$ cat config.mk
export PLATFORM = asap7
export DESIGN_NAME = rvc_asap_cr_mem_flat
export DESIGN_NICKNAME = d
export VERILOG_FILES = /design/src/rtl/rvc_asap_cr_mem_if.sv /design/src/rtl/rvc_asap_cr_mem.sv /design/src/flat_wrapper.sv
export SDC_FILE = /design/constraint.sdc
export NUM_CORES = 1
export LEC_CHECK = 0
export BUFFER_PORTS_ARGS = -buffer_cell BUFx2_ASAP7_75t_R
export CAP_MARGIN = 20
export CORE_MARGIN = 0.75
export CORE_UTILIZATION = 45
export CORNER = WC
export DETAILED_ROUTE_END_ITERATION = 10
export PLACE_DENSITY = 0.78
export SLEW_MARGIN = 20
export SYNTH_ARGS = -nofsm -noshare
export SYNTH_HDL_FRONTEND = slang
export SYNTH_SLANG_ARGS = --single-unit
$ cat constraint.sdc
# times in ps, capacitances in fF
create_clock -name Clock -period 421 [get_ports Clock]
set_input_delay 84.2 -clock Clock [delete_from_list [all_inputs] [get_ports Clock]]
set_output_delay 84.2 -clock Clock [all_outputs]
set_load 2 [all_outputs]
$ cat src/rtl/rvc_asap_cr_mem_if.sv
// D_MEM-style bus between the core (master) and a memory-mapped responder (slave).
// q is the registered read data returned one cycle after a read request.
interface rvc_asap_cr_mem_if;
    logic [31:0] data;
    logic [31:0] address;
    logic [3:0]  byteena;
    logic        wren;
    logic        rden;
    logic [31:0] q;

    modport master (output data, address, byteena, wren, rden, input q);
    modport slave  (input data, address, byteena, wren, rden, output q);
endinterface

$ cat src/rtl/rvc_asap_cr_mem.sv
// Control-register window mapping board I/O (7-seg, LEDs, buttons, switches) onto the D_MEM bus.
// Optional button debouncing is enabled by defining RVC_CR_DEBOUNCE_EN.
module rvc_asap_cr_mem #(
    parameter logic [31:0] CR_BASE         = 32'h0040_0000,
    parameter int          DEBOUNCE_CYCLES = 50000
) (
    input  logic              Clock,
    input  logic              Rst,
    rvc_asap_cr_mem_if.slave  bus,
    input  logic              Button_0,
    input  logic              Button_1,
    input  logic [9:0]        Switch,
    output logic [7:0]        SEG7_0,
    output logic [7:0]        SEG7_1,
    output logic [7:0]        SEG7_2,
    output logic [7:0]        SEG7_3,
    output logic [7:0]        SEG7_4,
    output logic [7:0]        SEG7_5,
    output logic [9:0]        LED
);
    localparam logic [19:0] CR_PAGE = CR_BASE[31:12];
    localparam logic [9:0]  W_LED   = 10'd6;
    localparam logic [9:0]  W_BTN0  = 10'd7;
    localparam logic [9:0]  W_BTN1  = 10'd8;
    localparam logic [9:0]  W_SW    = 10'd9;

    if (DEBOUNCE_CYCLES < 1) begin : g_cfg_check
        $error("DEBOUNCE_CYCLES must be at least 1");
    end

    logic        hit;
    logic        wr_hit;
    logic [9:0]  word;
    logic [7:0]  seg [6];
    logic [9:0]  led;
    logic [1:0]  btn_meta;
    logic [1:0]  btn_sync;
    logic [1:0]  btn_level;
    logic [1:0]  btn_prev;
    logic [1:0]  btn_latch;
    logic [1:0]  btn_rise;
    logic [1:0]  btn_clr;
    logic [9:0]  sw_meta;
    logic [9:0]  sw_sync;
    logic [31:0] rdata;
    logic [31:0] q_r;
    logic        unused_bus_bits;

    assign hit    = (bus.address[31:12] == CR_PAGE);
    assign word   = bus.address[11:2];
    assign wr_hit = bus.wren && hit;

    // Byte-lane and address bits that no register implements.
    assign unused_bus_bits = ^{bus.data[31:10], bus.address[1:0], bus.byteena[3:2]};

    // NOTE: every flop here uses <= so all registers sample the same pre-edge values.
    always_ff @(posedge Clock or negedge Rst) begin
        if (!Rst) begin
            btn_meta <= '0;
            btn_sync <= '0;
            sw_meta  <= '0;
            sw_sync  <= '0;
            btn_prev <= '0;
        end else begin
            btn_meta <= {Button_1, Button_0};
            btn_sync <= btn_meta;
            sw_meta  <= Switch;
            sw_sync  <= sw_meta;
            btn_prev <= btn_level;
        end
    end

`ifdef RVC_CR_DEBOUNCE_EN
    localparam int                CNT_W   = $clog2(DEBOUNCE_CYCLES + 1);
    localparam logic [CNT_W-1:0]  CNT_MAX = CNT_W'(DEBOUNCE_CYCLES);

    logic [CNT_W-1:0] db_cnt [2];

    // The accepted level flips only after DEBOUNCE_CYCLES consecutive disagreeing samples.
    always_ff @(posedge Clock or negedge Rst) begin
        if (!Rst) begin
            btn_level <= '0;
            for (int i = 0; i < 2; i++) db_cnt[i] <= '0;
        end else begin
            for (int i = 0; i < 2; i++) begin
                if (btn_sync[i] == btn_level[i]) begin
                    db_cnt[i] <= '0;
                end else if (db_cnt[i] == CNT_MAX - 1'b1) begin
                    btn_level[i] <= ~btn_level[i];
                    db_cnt[i]    <= '0;
                end else begin
                    db_cnt[i] <= db_cnt[i] + 1'b1;
                end
            end
        end
    end
`else
    assign btn_level = btn_sync;
`endif

    assign btn_rise = btn_level & ~btn_prev;

    // NOTE: defaults first so no path through the block leaves a variable unassigned (no latches).
    always_comb begin
        btn_clr = '0;
        if (wr_hit && bus.byteena[0] && bus.data[1]) begin
            btn_clr[0] = (word == W_BTN0);
            btn_clr[1] = (word == W_BTN1);
        end
    end

    always_comb begin
        rdata = '0;
        for (int i = 0; i < 6; i++) begin
            if (word == 10'(i)) rdata[7:0] = seg[i];
        end
        case (word)
            W_LED:   rdata[9:0] = led;
            W_BTN0:  rdata[1:0] = {btn_latch[0], btn_level[0]};
            W_BTN1:  rdata[1:0] = {btn_latch[1], btn_level[1]};
            W_SW:    rdata[9:0] = sw_sync;
            default: ;
        endcase
    end

    // NOTE: the small segment array is reset like any other register so the pins come up dark.
    always_ff @(posedge Clock or negedge Rst) begin
        if (!Rst) begin
            for (int i = 0; i < 6; i++) seg[i] <= '0;
            led       <= '0;
            btn_latch <= '0;
            q_r       <= '0;
        end else begin
            for (int i = 0; i < 6; i++) begin
                if (wr_hit && bus.byteena[0] && word == 10'(i)) seg[i] <= bus.data[7:0];
            end
            if (wr_hit && word == W_LED) begin
                if (bus.byteena[0]) led[7:0] <= bus.data[7:0];
                if (bus.byteena[1]) led[9:8] <= bus.data[9:8];
            end
            // A new press outranks a clear landing in the same cycle.
            btn_latch <= btn_rise | (btn_latch & ~btn_clr);
            q_r       <= (bus.rden && hit) ? rdata : '0;
        end
    end

    assign bus.q  = q_r;
    assign SEG7_0 = seg[0];
    assign SEG7_1 = seg[1];
    assign SEG7_2 = seg[2];
    assign SEG7_3 = seg[3];
    assign SEG7_4 = seg[4];
    assign SEG7_5 = seg[5];
    assign LED    = led;
endmodule

$ cat src/flat_wrapper.sv
// flat-port wrapper written by rule: the top's interface ports become plain ports
module rvc_asap_cr_mem_flat 
#(
    parameter logic [31:0] CR_BASE         = 32'h0040_0000,
    parameter int          DEBOUNCE_CYCLES = 50000
)
  (Clock, Rst, Button_0, Button_1, Switch, SEG7_0, SEG7_1, SEG7_2, SEG7_3, SEG7_4, SEG7_5, LED, bus_data, bus_address, bus_byteena, bus_wren, bus_rden, bus_q);
  rvc_asap_cr_mem_if bus_i ();
  input  logic Clock;
  input  logic Rst;
  input  logic Button_0;
  input  logic Button_1;
  input  logic [9:0] Switch;
  output logic [7:0] SEG7_0;
  output logic [7:0] SEG7_1;
  output logic [7:0] SEG7_2;
  output logic [7:0] SEG7_3;
  output logic [7:0] SEG7_4;
  output logic [7:0] SEG7_5;
  output logic [9:0] LED;
  input wire logic [$bits(bus_i.data)-1:0] bus_data;
  input wire logic [$bits(bus_i.address)-1:0] bus_address;
  input wire logic [$bits(bus_i.byteena)-1:0] bus_byteena;
  input wire logic [$bits(bus_i.wren)-1:0] bus_wren;
  input wire logic [$bits(bus_i.rden)-1:0] bus_rden;
  output wire logic [$bits(bus_i.q)-1:0] bus_q;
  assign bus_i.data = bus_data;
  assign bus_i.address = bus_address;
  assign bus_i.byteena = bus_byteena;
  assign bus_i.wren = bus_wren;
  assign bus_i.rden = bus_rden;
  assign bus_q = bus_i.q;
  rvc_asap_cr_mem #(.CR_BASE(CR_BASE), .DEBOUNCE_CYCLES(DEBOUNCE_CYCLES)) u_core (.Clock(Clock), .Rst(Rst), .bus(bus_i), .Button_0(Button_0), .Button_1(Button_1), .Switch(Switch), .SEG7_0(SEG7_0), .SEG7_1(SEG7_1), .SEG7_2(SEG7_2), .SEG7_3(SEG7_3), .SEG7_4(SEG7_4), .SEG7_5(SEG7_5), .LED(LED));
endmodule
==> metrics.cfg <==
[clocking]
clockBufferDepth=2
htree_levels=3
clock_latency_ps=98
root_buffer=BUFx4
cts_tree=built
post_cts_resize_count=0
numCtsBuffers=9
cts_sinks=96
clk_transition_reported_paths_ps=42

[setup_path]
reg2reg_depth=5
rr_endpoint=u_core.bus.q[3]
cp_top_family=simple AND/OR/NAND/NOR gates
path_max_fanout=2
critPathBufInv=0
slowest_stage=DFFASRHQNx1
cp-start-kind=register
end_kind=register
rr_startpoint=u_core.SEG7_0[3]
slowest_delay_ps=110
crit_type=register to register
critPathLaunch=u_core.SEG7_0[3]
rrSetupSlack_ps=24
crit_arrival_ps=464
path_cells=OR4x1 -> OR4x2 -> OA211x2 -> AO221x1 -> AOI21x1
crit_required_ps=488

[timing]
worst_pin_slew_ps=118
finalCritPeriodShare_pct=94.2
finalSetupViolCount=0
min_period_ps=397
finalSetupTns_ps=0
fin_worst_skew_ps=7.49
max_slew_margin_pct=63.1
fin_ws_ps=24.2
holdWs_ps=7.25
final_max_slew_viol_count=0
grt_setup_unrepaired=no
fmaxAchievable_ghz=2.52
hold_violations=0

[yosys]
syn_inst=467
syn_avg_cell_area_sq_um=0.146
ys_ff_latch=96
synth_top_area_share_pct=53.5
yosysSeqAreaShare_pct=53.5
synth_cell_types=29
ys.flop_type=DFFASRHQNx1
yosysTopAreaCell=DFFASRHQNx1
ys_warn_count=1
async_flop_share_pct=100
yosys-top-cells-area=DFFASRHQNx1 54%, AO21x1 7.3%, INVx1 6.0%
netlist_area_sq_um=68.0

[grt]
grt_pass1_vias=5030
grt_pass1_wl_um=2500
grt_max_degree=36
grt_usage_pct=10.4
grt_overflow=0

[floorplanning]
pin_count=174
die_area_sq_um=190
die_h_um=13.8
initial_core_util_pct=45.6
core_sq_um=149
fp-row-count=45
die_w_um=13.8

[worst_hold_path]
hp-class=input pin to register
hold_depth=2
hp-start=Switch[6]
min_to=u_core.sw_meta[6]

[detailed_routing]
viasPerCell=6.49
postRouteAntennaNets=0
vias=5261
post_drt_wl_per_cell_um=1.94
drt_iter0_markers=101
totalWireLength_um=1570
drtPass1Iterations=4
drc_errors=0

[cells_and_area]
layout_common_cells=153 x BUFx2, 96 x DFFASRHQNx1, 96 x TIEHIx1
drive_gt1_share_pct=34.8
multiInputGateArea_sq_um=24.2
seq_area_sq_um=36.4
area_growth_pct=28.1
layout.nets=800
final_cells=811
n_antenna_cell=0
final_common_cell=BUFx2
n_fill_cell=795

[status]
outcome=completed

[place]
place_congestion=0.557
place.detailed.hpwl_um=1230
pre_cts_ws_ps=-73.2
port_buffers=125
dp_cells=782

[power]
irDropWorstVdd_mv=1.23
cellLeakagePower_nw=937
power.density_nw_per_um2=3290
finalPower_uw=287

[job]
cap_viol_max_count=0

==> registers in the layout, indices dropped and copies added (netlist names), 8 cells and up <==
name / count
u_core.bus.q: 10
u_core.LED: 10
u_core.SEG7_3: 8
u_core.sw_meta: 10
u_core.SEG7_4: 8
u_core.SEG7_1: 8
u_core.SEG7_2: 8
u_core.SEG7_5: 8
u_core.sw_sync: 10
u_core.SEG7_0: 8
==> worst max-delay path by stage <==
stage                           end  slack [ps]  cells past startpoint
global placement    u_core.bus.q[3]         -70                      6
floorplan             u_core.LED[8]         -45                      7
global route        u_core.bus.q[3]          17                      5
finish              u_core.bus.q[3]          24                      5
CTS                 u_core.bus.q[3]          28                      5
detailed placement  u_core.bus.q[3]         -73                      6
==> kinds of logic (layout without fill, tap and decap cells) <==
family	count (synthesis)	count (layout)	share of synthesized area, %
and+or+nand+nor	97	97	13.6
AOI/OAI and AO/OA	134	134	21.7
DFF	96	96	53.5
buffers and inverters	138	276	11.1
other	2	118	0.129
==> cells in the mapped netlist, types with 2 or more instances <==
library cell,number
OA222x2,2
OR5x2,3
OR3x1,11
AO21x1,57
DFFASRHQNx1,96
NOR2x1,10
NAND2x1,8
BUFx2,38
OR5x1,5
INVx1,94
AO22x1,8
AND3x1,33
OR2x4,3
BUFx3,4
OA21x2,34
OA211x2,2
OR4x1,14
BUFx6f,2
OAI22x1,5
AOI221x1,5
OR4x2,3
AOI21x1,8
OR2x2,6
OA22x2,11
==> report_power, final <==
group          internal [mW]  total [mW]  switching [mW]
clock                 0.0510       0.123          0.0721
sequential             0.133       0.134         0.00103
combinational        0.00957      0.0296          0.0193
total                  0.193       0.287          0.0925
==> layer usage <==
metal / routed length, um / share of wire [%] / GRT usage (%)
M7: 0 / 0 / 0
M6: 0 / 0 / 0
M5: 59 / 3.8 / 3.68
M4: 198 / 13 / 2.91
M3: 756 / 48 / 20.5
M2: 559 / 36 / 23.7
==> what timing repair did <==
action	CTS	global route
hold buffers	12	1
setup buffers	0	0
hold endpoints to repair	12	17
==> layout make-up <==
class,count,area share (%)
Sequential cell,96,41.8
Multi-Input combinational cell,231,27.8
Timing Repair Buffer,166,14.7
Tie cell,118,5.93
Inverter,94,4.72
Tap cell,90,3.02
Clock buffer,11,1.52
Clock inverter,5,0.519
==> stage by stage <==
step / utilization, % / area, sq um
CTS: 58.4 / 87.0
detailed placement: 56.6 / 84.3
global placement: 56.6 / 84.3
global route: 58.4 / 87.0
floorplan: - / 73.8
finish: 58.4 / 87.0
Power figures use the tool's default switching activity.
